**src/rtl/ex_muldiv_unit_if.sv**
```systemverilog
// ex_muldiv_unit_if: handshake/data bundle between the EX stage and the
// multiply/divide unit.
//   master modport (EX stage): drives start, op, rs_val, rt_val, flush,
//                              hi_we, lo_we, wdata; observes busy, done, hi, lo
//   slave modport  (MDU):      the reverse
// Parameter WIDTH: operand width; hi/lo are WIDTH bits each.
interface ex_muldiv_unit_if #(
    parameter int unsigned WIDTH = 32
);
    logic             start;
    logic [3:0]       op;
    logic [WIDTH-1:0] rs_val;
    logic [WIDTH-1:0] rt_val;
    logic             flush;
    logic             hi_we;
    logic             lo_we;
    logic [WIDTH-1:0] wdata;
    logic             busy;
    logic             done;
    logic [WIDTH-1:0] hi;
    logic [WIDTH-1:0] lo;

    modport master (
        output start, op, rs_val, rt_val, flush, hi_we, lo_we, wdata,
        input  busy, done, hi, lo
    );

    modport slave (
        input  start, op, rs_val, rt_val, flush, hi_we, lo_we, wdata,
        output busy, done, hi, lo
    );
endinterface

```
**src/rtl/ex_muldiv_unit.sv**
```systemverilog
// ex_muldiv_unit: EX-stage iterative multiply/divide unit with HI/LO registers.
// MULT/MULTU/DIV/DIVU (op 1000/1001/1010/1011) run on magnitudes: WIDTH
// shift-add or restoring shift-subtract iterations, then a sign fix-up cycle.
// busy requests a pipeline stall; done pulses for one cycle when HI/LO are
// written by an operation. MTHI/MTLO writes are accepted only while idle.
// Ports:
//   clk    pipeline clock, rising edge
//   rst_n  asynchronous active-low reset
//   bus    ex_muldiv_unit_if.slave (start/op/operands/flush/hi_we/lo_we/wdata in,
//          busy/done/hi/lo out, all outputs registered)
// Optional feature macro: MDU_FAST_MUL_EN -- single-cycle combinational
// multiply (busy for one cycle); divide remains iterative.
module ex_muldiv_unit #(
    parameter int unsigned WIDTH = 32
) (
    input  logic              clk,
    input  logic              rst_n,
    ex_muldiv_unit_if.slave   bus
);
    localparam int unsigned DW = 2 * WIDTH;
    localparam int unsigned CW = (WIDTH > 1) ? $clog2(WIDTH) : 1;

    typedef enum logic [1:0] {
        IDLE = 2'd0,
        RUN  = 2'd1,
        FIN  = 2'd2
    } state_t;

    state_t           state;
    logic [CW-1:0]    cnt;
    logic [DW-1:0]    acc;       // mul: {partial hi, multiplier}; div: {remainder, dividend/quotient}
    logic [WIDTH-1:0] opnd;      // multiplicand or divisor magnitude
    logic             is_div;
    logic             res_neg;   // negate product / quotient
    logic             rem_neg;   // remainder takes dividend sign
    logic             busy_r;
    logic             done_r;
    logic [WIDTH-1:0] hi_r;
    logic [WIDTH-1:0] lo_r;

    assign bus.busy = busy_r;
    assign bus.done = done_r;
    assign bus.hi   = hi_r;
    assign bus.lo   = lo_r;

    logic             launch;
    logic             a_neg;
    logic             b_neg;
    logic [WIDTH-1:0] a_mag;
    logic [WIDTH-1:0] b_mag;
    logic [WIDTH:0]   mul_sum;
    logic [DW-1:0]    mul_next;
    logic [WIDTH:0]   div_tmp;
    logic [WIDTH:0]   div_diff;
    logic [DW-1:0]    div_next;
    logic [DW-1:0]    prod_src;
    logic [DW-1:0]    prod_fix;
    logic [WIDTH-1:0] quot_fix;
    logic [WIDTH-1:0] rem_fix;

    // Operand decode, one iteration step of each algorithm, and final sign fix.
    always_comb begin
        launch   = bus.start && (bus.op[3:2] == 2'b10);
        a_neg    = ~bus.op[0] & bus.rs_val[WIDTH-1];
        b_neg    = ~bus.op[0] & bus.rt_val[WIDTH-1];
        a_mag    = a_neg ? (~bus.rs_val + WIDTH'(1)) : bus.rs_val;
        b_mag    = b_neg ? (~bus.rt_val + WIDTH'(1)) : bus.rt_val;

        // Shift-add: add multiplicand to the upper half when multiplier LSB is set, shift right.
        mul_sum  = {1'b0, acc[DW-1:WIDTH]} + {1'b0, (acc[0] ? opnd : WIDTH'(0))};
        mul_next = {mul_sum, acc[WIDTH-1:1]};

        // Restoring divide: shift in next dividend bit, keep difference if non-negative.
        div_tmp  = {acc[DW-1:WIDTH], acc[WIDTH-1]};
        div_diff = div_tmp - {1'b0, opnd};
        div_next = div_diff[WIDTH] ? {div_tmp[WIDTH-1:0], acc[WIDTH-2:0], 1'b0}
                                   : {div_diff[WIDTH-1:0], acc[WIDTH-2:0], 1'b1};

`ifdef MDU_FAST_MUL_EN
        prod_src = DW'(opnd) * DW'(acc[WIDTH-1:0]);
`else
        prod_src = acc;
`endif
        prod_fix = res_neg ? (~prod_src + DW'(1)) : prod_src;
        quot_fix = res_neg ? (~acc[WIDTH-1:0] + WIDTH'(1)) : acc[WIDTH-1:0];
        rem_fix  = rem_neg ? (~acc[DW-1:WIDTH] + WIDTH'(1)) : acc[DW-1:WIDTH];
    end

    // Control FSM, datapath registers and HI/LO.
    always_ff @(posedge clk or negedge rst_n) begin
        if (!rst_n) begin
            state   <= IDLE;
            cnt     <= '0;
            acc     <= '0;
            opnd    <= '0;
            is_div  <= 1'b0;
            res_neg <= 1'b0;
            rem_neg <= 1'b0;
            busy_r  <= 1'b0;
            done_r  <= 1'b0;
            hi_r    <= '0;
            lo_r    <= '0;
        end else begin
            done_r <= 1'b0;

            // MTHI/MTLO only while idle; FIN never coincides with IDLE so no write conflict.
            if (state == IDLE) begin
                if (bus.hi_we) hi_r <= bus.wdata;
                if (bus.lo_we) lo_r <= bus.wdata;
            end

            if (bus.flush) begin
                state  <= IDLE;
                busy_r <= 1'b0;
                cnt    <= '0;
            end else begin
                case (state)
                    IDLE: begin
                        if (launch) begin
                            is_div  <= bus.op[1];
                            opnd    <= bus.op[1] ? b_mag : a_mag;
                            acc     <= {WIDTH'(0), (bus.op[1] ? a_mag : b_mag)};
                            // Divide by zero keeps the all-ones quotient unsigned-looking.
                            res_neg <= (a_neg ^ b_neg) & ~(bus.op[1] & (bus.rt_val == '0));
                            rem_neg <= a_neg;
                            cnt     <= '0;
                            busy_r  <= 1'b1;
`ifdef MDU_FAST_MUL_EN
                            state   <= bus.op[1] ? RUN : FIN;
`else
                            state   <= RUN;
`endif
                        end
                    end
                    RUN: begin
                        acc <= is_div ? div_next : mul_next;
                        cnt <= cnt + CW'(1);
                        if (cnt == CW'(WIDTH - 1)) begin
                            state <= FIN;
                        end
                    end
                    FIN: begin
                        if (is_div) begin
                            lo_r <= quot_fix;
                            hi_r <= rem_fix;
                        end else begin
                            lo_r <= prod_fix[WIDTH-1:0];
                            hi_r <= prod_fix[DW-1:WIDTH];
                        end
                        done_r <= 1'b1;
                        busy_r <= 1'b0;
                        cnt    <= '0;
                        state  <= IDLE;
                    end
                    default: begin
                        state  <= IDLE;
                        busy_r <= 1'b0;
                    end
                endcase
            end
        end
    end
endmodule
```
**src/flat_wrapper.sv**
```systemverilog
// flat-port wrapper written by rule: the top's interface ports become plain ports
module ex_muldiv_unit_flat 
#(
    parameter int unsigned WIDTH = 32
)
  (clk, rst_n, bus_start, bus_op, bus_rs_val, bus_rt_val, bus_flush, bus_hi_we, bus_lo_we, bus_wdata, bus_busy, bus_done, bus_hi, bus_lo);
  ex_muldiv_unit_if #(.WIDTH(WIDTH)) bus_i ();
  input  logic clk;
  input  logic rst_n;
  input wire logic [$bits(bus_i.start)-1:0] bus_start;
  input wire logic [$bits(bus_i.op)-1:0] bus_op;
  input wire logic [$bits(bus_i.rs_val)-1:0] bus_rs_val;
  input wire logic [$bits(bus_i.rt_val)-1:0] bus_rt_val;
  input wire logic [$bits(bus_i.flush)-1:0] bus_flush;
  input wire logic [$bits(bus_i.hi_we)-1:0] bus_hi_we;
  input wire logic [$bits(bus_i.lo_we)-1:0] bus_lo_we;
  input wire logic [$bits(bus_i.wdata)-1:0] bus_wdata;
  output wire logic [$bits(bus_i.busy)-1:0] bus_busy;
  output wire logic [$bits(bus_i.done)-1:0] bus_done;
  output wire logic [$bits(bus_i.hi)-1:0] bus_hi;
  output wire logic [$bits(bus_i.lo)-1:0] bus_lo;
  assign bus_i.start = bus_start;
  assign bus_i.op = bus_op;
  assign bus_i.rs_val = bus_rs_val;
  assign bus_i.rt_val = bus_rt_val;
  assign bus_i.flush = bus_flush;
  assign bus_i.hi_we = bus_hi_we;
  assign bus_i.lo_we = bus_lo_we;
  assign bus_i.wdata = bus_wdata;
  assign bus_busy = bus_i.busy;
  assign bus_done = bus_i.done;
  assign bus_hi = bus_i.hi;
  assign bus_lo = bus_i.lo;
  ex_muldiv_unit #(.WIDTH(WIDTH)) u_core (.clk(clk), .rst_n(rst_n), .bus(bus_i));
endmodule
```
**config.mk**
```make
export PLATFORM = ihp-sg13g2
export DESIGN_NAME = ex_muldiv_unit_flat
export DESIGN_NICKNAME = d
export VERILOG_FILES = /design/src/rtl/ex_muldiv_unit_if.sv /design/src/rtl/ex_muldiv_unit.sv /design/src/flat_wrapper.sv
export SDC_FILE = /design/constraint.sdc
export NUM_CORES = 1
export LEC_CHECK = 0
export BUFFER_PORTS_ARGS = -buffer_cell sg13g2_buf_2
export CORE_MARGIN = 25
export CORE_UTILIZATION = 55
export CTS_CLUSTER_DIAMETER = 30
export DETAILED_ROUTE_END_ITERATION = 16
export GPL_ROUTABILITY_DRIVEN = 0
export PLACE_DENSITY = 0.85
export SYNTH_ARGS = -nofsm -noshare
export SYNTH_HDL_FRONTEND = slang
export SYNTH_SLANG_ARGS = --single-unit
```
**constraint.sdc**
```tcl
create_clock -name clk -period 3.43 [get_ports clk]
set_clock_uncertainty 0.05 [all_clocks]
set_input_delay 0.686 -clock clk [delete_from_list [all_inputs] [get_ports clk]]
set_output_delay 0.686 -clock clk [all_outputs]
set_load 0.005 [all_outputs]
```
==> results of run 1 <==
-- metrics by stage --
stage / hold slack (ps) / worst slack (ps)
6_report: 252 / 323
5_1_grt: 270 / 151
4_1_cts: 249 / 369
3_5_place_dp: 242 / 299
3_3_place_gp: 234 / 430
2_1_floorplan: 220 / 488
-- worst min-delay path, cell delays in order, from the launching register on --
cell	delay, ps
dfrbpq_1	180
nand2_1	40
o21ai_1	40
-- registers in the layout (all words and copies together) (netlist names), 2 cells and up --
| name | flops |
|---|---|
| u_core.opnd | 32 |
| u_core.state | 2 |
| u_core.bus.lo | 32 |
| u_core.bus.hi | 32 |
| u_core.cnt | 5 |
| u_core.acc | 64 |
-- synthesized netlist by cell type, drive strengths merged (49+ instances only) --
cell,n,area (um^2)
buf,290,2390
nor3,53,488
a22oi,57,618
xnor2,169,2450
mux2,108,1960
nand2b,49,450
dfrbpq,172,8430
nand2,227,1650
inv,70,385
o21ai,235,2130
a21oi,232,2120
xor2,69,1000
nor2,214,1550
nor2b,60,548
-- power by group through the flow --
stage | Combinational (uW) | Clock [uW] | Sequential (uW)
finish | 5940 | 2110 | 4320
global route | 6430 | 2200 | 4390
CTS | 5790 | 2110 | 4290
global placement | 5530 | 0 | 4280
floorplan | 4810 | 0 | 3800
detailed placement | 5700 | 0 | 4300
-- worst max-delay path by stage --
stage / start / to
2_1_floorplan: bus_rt_val[1] / u_core.acc[30]
3_3_place_gp: bus_rs_val[0] / u_core.acc[31]
3_5_place_dp: bus_rt_val[0] / u_core.acc[30]
4_1_cts: u_core.acc[33] / u_core.bus.hi[31]
5_1_grt: u_core.acc[0] / u_core.acc[62]
6_report: u_core.opnd[2] / u_core.acc[37]
-- logic make-up (layout without fill, tap and decap cells) --
logic type	count (synthesis)	count (layout)	synth area share, %
flops	172	172	28.9
mux	108	108	6.71
compound gates	590	590	19.8
buf+inv	360	525	9.51
xor+xnor	238	238	11.8
simple gates	791	791	23.3
-- metal layers --
metal / vias up / track usage [%]
Metal1: 8039 / -
Metal2: 7776 / 29.1
Metal3: 1006 / 19.5
Metal4: 22 / 1.22
Metal5: - / 0.0132
-- area by class of cell --
class | instances | area share [%]
Multi-Input combinational cell | 1727 | 57.0
Clock buffer | 49 | 4.76
Sequential cell | 172 | 26.7
Timing Repair Buffer | 394 | 10.2
Inverter | 70 | 1.22
Clock inverter | 12 | 0.207
==> flow_summary.ini, run 1 <==
[run_status]
status = finished, violations left
violations = fanout limit

[final_layout]
drive_gt1_share_pct = 10.1
final_util_pct = 60.6
fin_area_um2 = 31600
final-instance-count-excl-fill = 2424
nNetsFinal = 2520
final.fill_count = 2686
final_cell_mix = o21ai_1 (235), a21oi_1 (230), nand2_1 (225), buf_1 (217), nor2_1 (214)
num_antenna_cells = 0
final_common_cell = o21ai_1
synthToLayoutAreaGrowth_pct = 8.18
area.sequential_um2 = 8430
multiInputGateArea_um2 = 18000

[timing]
slew_headroom_pct = 76.6
final_max_slew_viol_count = 0
rsz0062_at_grt = no
hold_viol = 0
finalSetupViolCount = 0
drv_fanout = 1
tns_ps = 0
clock.fmax_mhz = 322
fin_crit_ps = 3110
post-route-period-util_pct = 90.6
worst_pin_slew_ps = 586

[worst_setup_path]
cp-start-kind = flip-flop
crit_path_max_fanout = 7
end_kind = flip-flop
r2r-start = u_core.opnd[2]
critical_path_buf_inv_count = 3
critical_path_class = flip-flop to flip-flop
cp_slowest_cell = dfrbpq_1
critPathArrivalTime_ps = 3310
rr_worst_depth = 16
cp.depth = 16
reg2reg_to = u_core.acc[37]
cp.required_ps = 3630
reg2reg_slack_ps = 320
crit_chain = nor2b_1, a221oi_1, a21oi_1, a21o_1, nand3_1, and3_1, nor4_1, buf_1, a221oi_1, a21oi_1, xnor2_1, buf_2, buf_1, nand2_1, xor2_1, o21ai_1
slowest_delay_ps = 310
critical-path-top-delay-family = simple AND/OR/NAND/NOR gates

[route]
wl_metal3_mm = 33.4
ant_nets = 0
via_count = 16843
first_pass_iters = 6
wl_metal4_mm = 6.62
wl_metal2_mm = 33.9
via_per_inst = 6.95
drtIter0Drc = 1411
top_layer = Metal5
drc = 0
totalWireLength_mm = 74.1
wl_per_cell_um = 30.6

[clocking]
clockRootBuffer = buf_8
cts_tree = built
htreeDepth = 5
cts_buffer_depth = 3
post_cts_resized = 0
clk_pin_slew_ps = 30
cts-buffers-inserted = 49
cts_sinks = 172
cts_hold_buf = 0
clk-insertion-delay-late_ps = 380
postCtsSetupBuffers = 0

[power]
p_sw_share_pct = 39.8
ir_worst_vdd_mv = 7.92
p_int_uw = 7450
seq_power_share_pct = 34.9
comb_power_share_pct = 48.0
power.leakage_uw = 1.49
clockPowerShare_pct = 17.1
p_per_area_nw_per_um2 = 392
switchingPower_uw = 4920
power_uw = 12400

[synthesis]
ys_warn_count = 1
synth_ff_type = dfrbpq_1
synth-seq-cells = 172
yosysUniqueCellTypes = 36
postSynthAreaPerCell_um2 = 12.9
synth.cell_area_um2 = 29200
syn-num-nets = 2365
syn_inst = 2259
synth_seq_area_share_pct = 28.9

[global_route]
grt_pass1_wl_mm = 112
antenna_found_initial = 0
first_global_vias = 15977
overflow = 0
grt_max_degree = 17
gr-usage-all-layers_pct = 12.2

[hold_path]
min-delay-start = u_core.rem_neg
min_path_cells = 2
whs_endpoint = u_core.rem_neg
holdCritPathClass = flip-flop to flip-flop

[floorplanning]
start_util_pct = 56.0
num_rows = 60
dieArea_um2 = 78600
coreArea_um2 = 52100
die_h_um = 280
die_w_um = 280
n_tap_cell = 0
io_pins = 172

[placed_design]
place_inst = 2363
dpl_cell_area_um2 = 30000
place_hpwl_mm = 59.4
port_buffers = 171

[job]
maxCapViolCount = 0
No activity file was read; power rests on OpenSTA's default activity.
==> run 2: changes to the inputs <==
--- a/config.mk
+++ b/config.mk
@@ -11,7 +11,7 @@
 export CTS_CLUSTER_DIAMETER = 30
 export DETAILED_ROUTE_END_ITERATION = 16
 export GPL_ROUTABILITY_DRIVEN = 0
-export PLACE_DENSITY = 0.85
+export PLACE_DENSITY = 0.88
 export SYNTH_ARGS = -nofsm -noshare
 export SYNTH_HDL_FRONTEND = slang
 export SYNTH_SLANG_ARGS = --single-unit
==> constraint.sdc (replaced) <==
create_clock -name clk -period 2.7 [get_ports clk]
set_clock_uncertainty 0.05 [all_clocks]
set_input_delay 0.54 -clock clk [delete_from_list [all_inputs] [get_ports clk]]
set_output_delay 0.54 -clock clk [all_outputs]
set_load 0.005 [all_outputs]
==> flow_summary.ini, run 2 (same netlist as run 1, synthesis figures left out) <==
[route]
ant_nets = 0
via_per_inst = 7.10
first_pass_iters = 5
drtIter0Drc = 1984
totalWireLength_mm = 82.5
drc = 0
wl_per_cell_um = 31.6
via_count = 18520

[worst_setup_path]
crit_chain = nor2b_2, o21ai_1, a221oi_1, nand2b_1, nand4_1, a22oi_1, nand3_1, a221oi_1, buf_1, a22oi_1, o21ai_1, buf_1, xnor2_1, nand2_1, xor2_1, o21ai_1
rr_worst_depth = 16
end_kind = flip-flop
reg2reg_to = u_core.acc[56]
reg2reg_slack_ps = -30
critical_path_class = flip-flop to flip-flop
slowest_delay_ps = 250
critical-path-top-delay-family = compound AO/OA/AOI/OAI gates
cp.required_ps = 2890
cp.depth = 16
crit_path_max_fanout = 5
critPathArrivalTime_ps = 2930
crit_top_cell = o21ai_1
cp_slowest_cell = a221oi_1
r2r-start = u_core.opnd[0]
cp-start-kind = flip-flop
critical_path_buf_inv_count = 2

[clocking]
clk_pin_slew_ps = 30
cts_hold_buf = 0
clockRootBuffer = buf_8
cts_sinks = 172
cts_tree = built
clk-insertion-delay-late_ps = 390
htreeDepth = 5
cts-buffers-inserted = 49
cts_buffer_depth = 3

[final_layout]
regMostFlops = u_core.acc
largest_reg_flops = 64
num_antenna_cells = 0
final_common_cell = buf_1
final_cell_mix = buf_1 (363), o21ai_1 (235), a21oi_1 (228), nand2_1 (225), nor2_1 (213)
synthToLayoutAreaGrowth_pct = 13.8
drive_gt1_share_pct = 12.3
nNetsFinal = 2704

[timing]
tns_ps = -41.2
setup_ws_ps = -30.1
rsz0062_at_grt = yes
final_max_slew_viol_count = 0
worst_pin_slew_ps = 435
post-route-period-util_pct = 101
finalSetupViolCount = 3
hold_viol = 0
clock.fmax_mhz = 366
fin_crit_ps = 2730
slew_headroom_pct = 82.6
drv_fanout = 1

[placed_design]
place_hpwl_mm = 62.8
port_buffers = 171

[hold_path]
holdCritPathClass = flip-flop to flip-flop
min_path_cells = 1
min-delay-start = u_core.cnt[4]
whs_endpoint = u_core.cnt[4]

[global_route]
gr-usage-all-layers_pct = 12.9
grt_pass1_wl_mm = 118
top_usage_layer = Metal2
metal2_usage_pct = 30.9
metal4_usage_pct = 1.21
first_global_vias = 16777
overflow = 0
antenna_found_initial = 1
grt_max_degree = 17
metal3_usage_pct = 20.3

[floorplanning]
start_util_pct = 56.0
die_h_um = 280
io_pins = 172
dieArea_um2 = 78600
num_rows = 60
coreArea_um2 = 52100
die_w_um = 280
n_tap_cell = 0

[power]
p_per_area_nw_per_um2 = 502
ir_worst_vdd_mv = 10.5
power_uw = 16700
power.leakage_uw = 1.42

[run_status]
violations = fanout limit, setup timing
status = finished, violations left

[job]
maxCapViolCount = 0
run 2: metrics by stage:
step                utilization [%]  worst slack, ps  std cells  cell area, um^2  hold slack (ps)
global placement               59.5             49.3       2486            31000              235
detailed placement             59.5            -36.5       2486            31000              243
global route                   63.7             -165       2608            33200              272
finish                         63.7            -30.1       2608            33200              251
floorplan                         -            -77.1       2259            29300              220
CTS                            62.5             21.4       2547            32600              250
run 2: how the worst max path moves through the flow:
stage | from | endpoint | slack [ps]
floorplan | bus_rt_val[1] | u_core.acc[31] | -80
global placement | bus_rt_val[1] | u_core.acc[31] | 50
detailed placement | bus_rt_val[0] | u_core.acc[31] | -40
CTS | u_core.acc[41] | u_core.acc[56] | 20
global route | u_core.acc[34] | u_core.acc[56] | -160
finish | u_core.opnd[0] | u_core.acc[56] | -30
run 2: layer usage:
metal | routed length (um) | vias to the layer above
Metal1 | - | 8417
Metal2 | 36300 | 8484
Metal3 | 35900 | 1561
Metal4 | 9890 | 58
Metal5 | 485 | -
run 2: worst register-to-register path: cells and delay by family (launching register included):
kind | cells | stage delay [ps]
simple gates | 5 | 820
compound gates | 7 | 1100
xor+xnor | 2 | 210
buf+inv | 2 | 220
flops | 1 | 210
run 2: power breakdown:
group	internal (uW)	switching (uW)	total [uW]
Clock	1770	936	2710
Sequential	4670	753	5420
Combinational	3450	5080	8530
run 2: timing repair:
| item | CTS | global route |
|---|---|---|
| cloned | 0 | 0 |
| gates resized for setup | 1 | 51 |
| hold endpoints to repair | 0 | 0 |
| setup buffers | 0 | 61 |
| pin swaps | 0 | 49 |
| setup endpoints to repair | 6 | 35 |
run 2: final cells by class:
| cell class | instances | area [um^2] |
|---|---|---|
| fill | 2507 | 18900 |
| multi-input combinational | 1727 | 18100 |
| sequential | 172 | 8450 |
| timing repair buffer | 578 | 4710 |
| clock buffer | 49 | 1500 |
| inverter | 70 | 394 |
| clock inverter | 12 | 65.3 |
==> run 3: changes to the inputs <==
--- a/config.mk
+++ b/config.mk
@@ -6,8 +6,10 @@
 export NUM_CORES = 1
 export LEC_CHECK = 0
 export BUFFER_PORTS_ARGS = -buffer_cell sg13g2_buf_2
+export CORE_ASPECT_RATIO = 0.6
 export CORE_MARGIN = 25
 export CORE_UTILIZATION = 55
+export CTS_BUF_LIST = sg13g2_buf_8
 export CTS_CLUSTER_DIAMETER = 30
 export DETAILED_ROUTE_END_ITERATION = 16
 export GPL_ROUTABILITY_DRIVEN = 0
==> flow_summary.ini, run 3 (same netlist as run 1, synthesis figures left out) <==
[run_status]
status = finished, violations left
violations = fanout limit, setup timing

[placed_design]
place_hpwl_mm = 70.4
place_inst = 2492
pre_cts_slack_ps = -258
port_buffers = 171

[clocking]
clockRootBuffer = buf_8
cts_sinks = 172
cts_tree = built
clk_pin_slew_ps = 30
clk-insertion-delay-late_ps = 330
cts-buffers-inserted = 49
htreeDepth = 5
cts_buffer_depth = 3

[route]
wl_metal4_mm = 7.23
ant_nets = 0
first_pass_iters = 5
drc = 0
wl_metal3_mm = 42.5
totalWireLength_mm = 86.3
via_per_inst = 7.02
wl_metal2_mm = 33.2
wl_per_cell_um = 33.3
drtIter0Drc = 1950
via_count = 18210

[worst_setup_path]
crit_chain = or4_1, nor4_2, buf_2, nand2_2, nor4_2, buf_2, nand4_1, buf_2, a21o_1, nor3_2, nand3_1, buf_4, or4_1, nand2b_2, nor4_2, buf_2, nor2_2, xnor2_1, a21oi_1
cp_slowest_cell = or4_1
crit_path_max_fanout = 2
crit_top_cell = buf_2
critical_path_class = flip-flop to flip-flop
slowest_delay_ps = 260
end_kind = flip-flop
crit_start = u_core.acc[1]
r2r-start = u_core.acc[1]
cp-start-kind = flip-flop
cp.required_ps = 2840
critPathArrivalTime_ps = 2920
reg2reg_slack_ps = -80

[floorplanning]
n_tap_cell = 0
coreArea_um2 = 51600
io_pins = 172
start_util_pct = 56.6
dieArea_um2 = 79400
die_h_um = 228
num_rows = 46
die_w_um = 347

[job]
maxCapViolCount = 0

[final_layout]
drive_gt1_share_pct = 11.9
final_cell_mix = buf_1 (354), o21ai_1 (235), nand2_1 (224), a21oi_1 (222), nor2_1 (209)
final_util_pct = 63.5
regMostFlops = u_core.acc
largest_reg_flops = 64
final.fill_count = 2568
final_common_cell = buf_1
multiInputGateArea_um2 = 18100
final-instance-count-excl-fill = 2594
area.sequential_um2 = 8430
num_antenna_cells = 0
nNetsFinal = 2690
synthToLayoutAreaGrowth_pct = 12.1

[hold_path]
holdCritPathClass = flip-flop to flip-flop
min-delay-start = u_core.cnt[4]

[global_route]
grt_pass1_wl_mm = 124
overflow = 0
first_global_vias = 17016
antenna_found_initial = 0
grt_max_degree = 17
gr-usage-all-layers_pct = 13.6

[power]
power.leakage_uw = 1.40
clockPowerShare_pct = 13.3
ir_worst_vdd_mv = 12.0
comb_power_share_pct = 53.3
p_per_area_nw_per_um2 = 496
seq_power_share_pct = 33.4
p_sw_share_pct = 41.8
p_int_uw = 9450
switchingPower_uw = 6780

[timing]
fin_crit_ps = 2780
post-route-period-util_pct = 103
worst_pin_slew_ps = 520
final_max_slew_viol_count = 0
finalSetupViolCount = 10
drv_fanout = 1
clock.fmax_mhz = 360
setup_ws_ps = -75.8
rsz0062_at_grt = yes
slew_headroom_pct = 79.3
tns_ps = -418
hold_viol = 0
## run 3: cell types whose count changed in the layout (fill, tap and decap cells not counted), sizes merged
| cell | delta |
|---|---|
| buf | -14 |
## run 3: final timing paths
check / to / cells after the start
max: u_core.bus.hi[30] / 19
min in group asynchronous: u_core.acc[50] / 1
max reg2reg: u_core.bus.hi[30] / 19
max in group asynchronous: u_core.acc[9] / 4
min: u_core.cnt[4] / 1
min reg2reg: u_core.cnt[4] / 1
## run 3: layer usage
layer   GRT usage [%]  vias up  share of wire, %
Metal1              -     8372                 -
Metal2           27.5     8324                39
Metal3           24.8     1353                49
Metal4          0.780      161               8.4
Metal5           1.32        -               3.8
## run 3: layout make-up
| class | count | area share [%] |
|---|---|---|
| clock inverter | 12 | 0.200 |
| clock buffer | 49 | 3.53 |
| timing repair buffer | 564 | 13.9 |
| inverter | 70 | 1.18 |
| multi-input combinational | 1727 | 55.4 |
| sequential | 172 | 25.8 |
## run 3: stage by stage
step	hold slack [ps]	area [um^2]	power, uW
detailed placement	239	31000	13400
CTS	248	32300	15600
global placement	233	31000	13100
finish	252	32700	16200
global route	262	32700	16900
floorplan	220	29300	10900
## run 3: repair_timing
item                                    in CTS  in global routing
gates resized for setup                      3                 38
setup buffers                                7                 34
pin swaps                                    9                 19
endpoints found under the setup margin      18                 39
hold buffers                                 0                  0
## run 3: power by group through the flow
stage	logic [uW]	clock network, uW	registers [uW]
after floorplan	6120	0	4820
after global placement	7750	0	5320
after detailed placement	8040	0	5360
after CTS	8140	2130	5350
after global routing	9180	2260	5460
final	8650	2160	5410
## run 3: critical path, delay by kind of cell, from the launching register on
family                 cells  cell delay (ps)
flip-flops                 1              180
buffers and inverters      5              600
AND/OR/NAND/NOR           11             1390
AO/OA/AOI/OAI              2              240
XOR/XNOR                   1              180
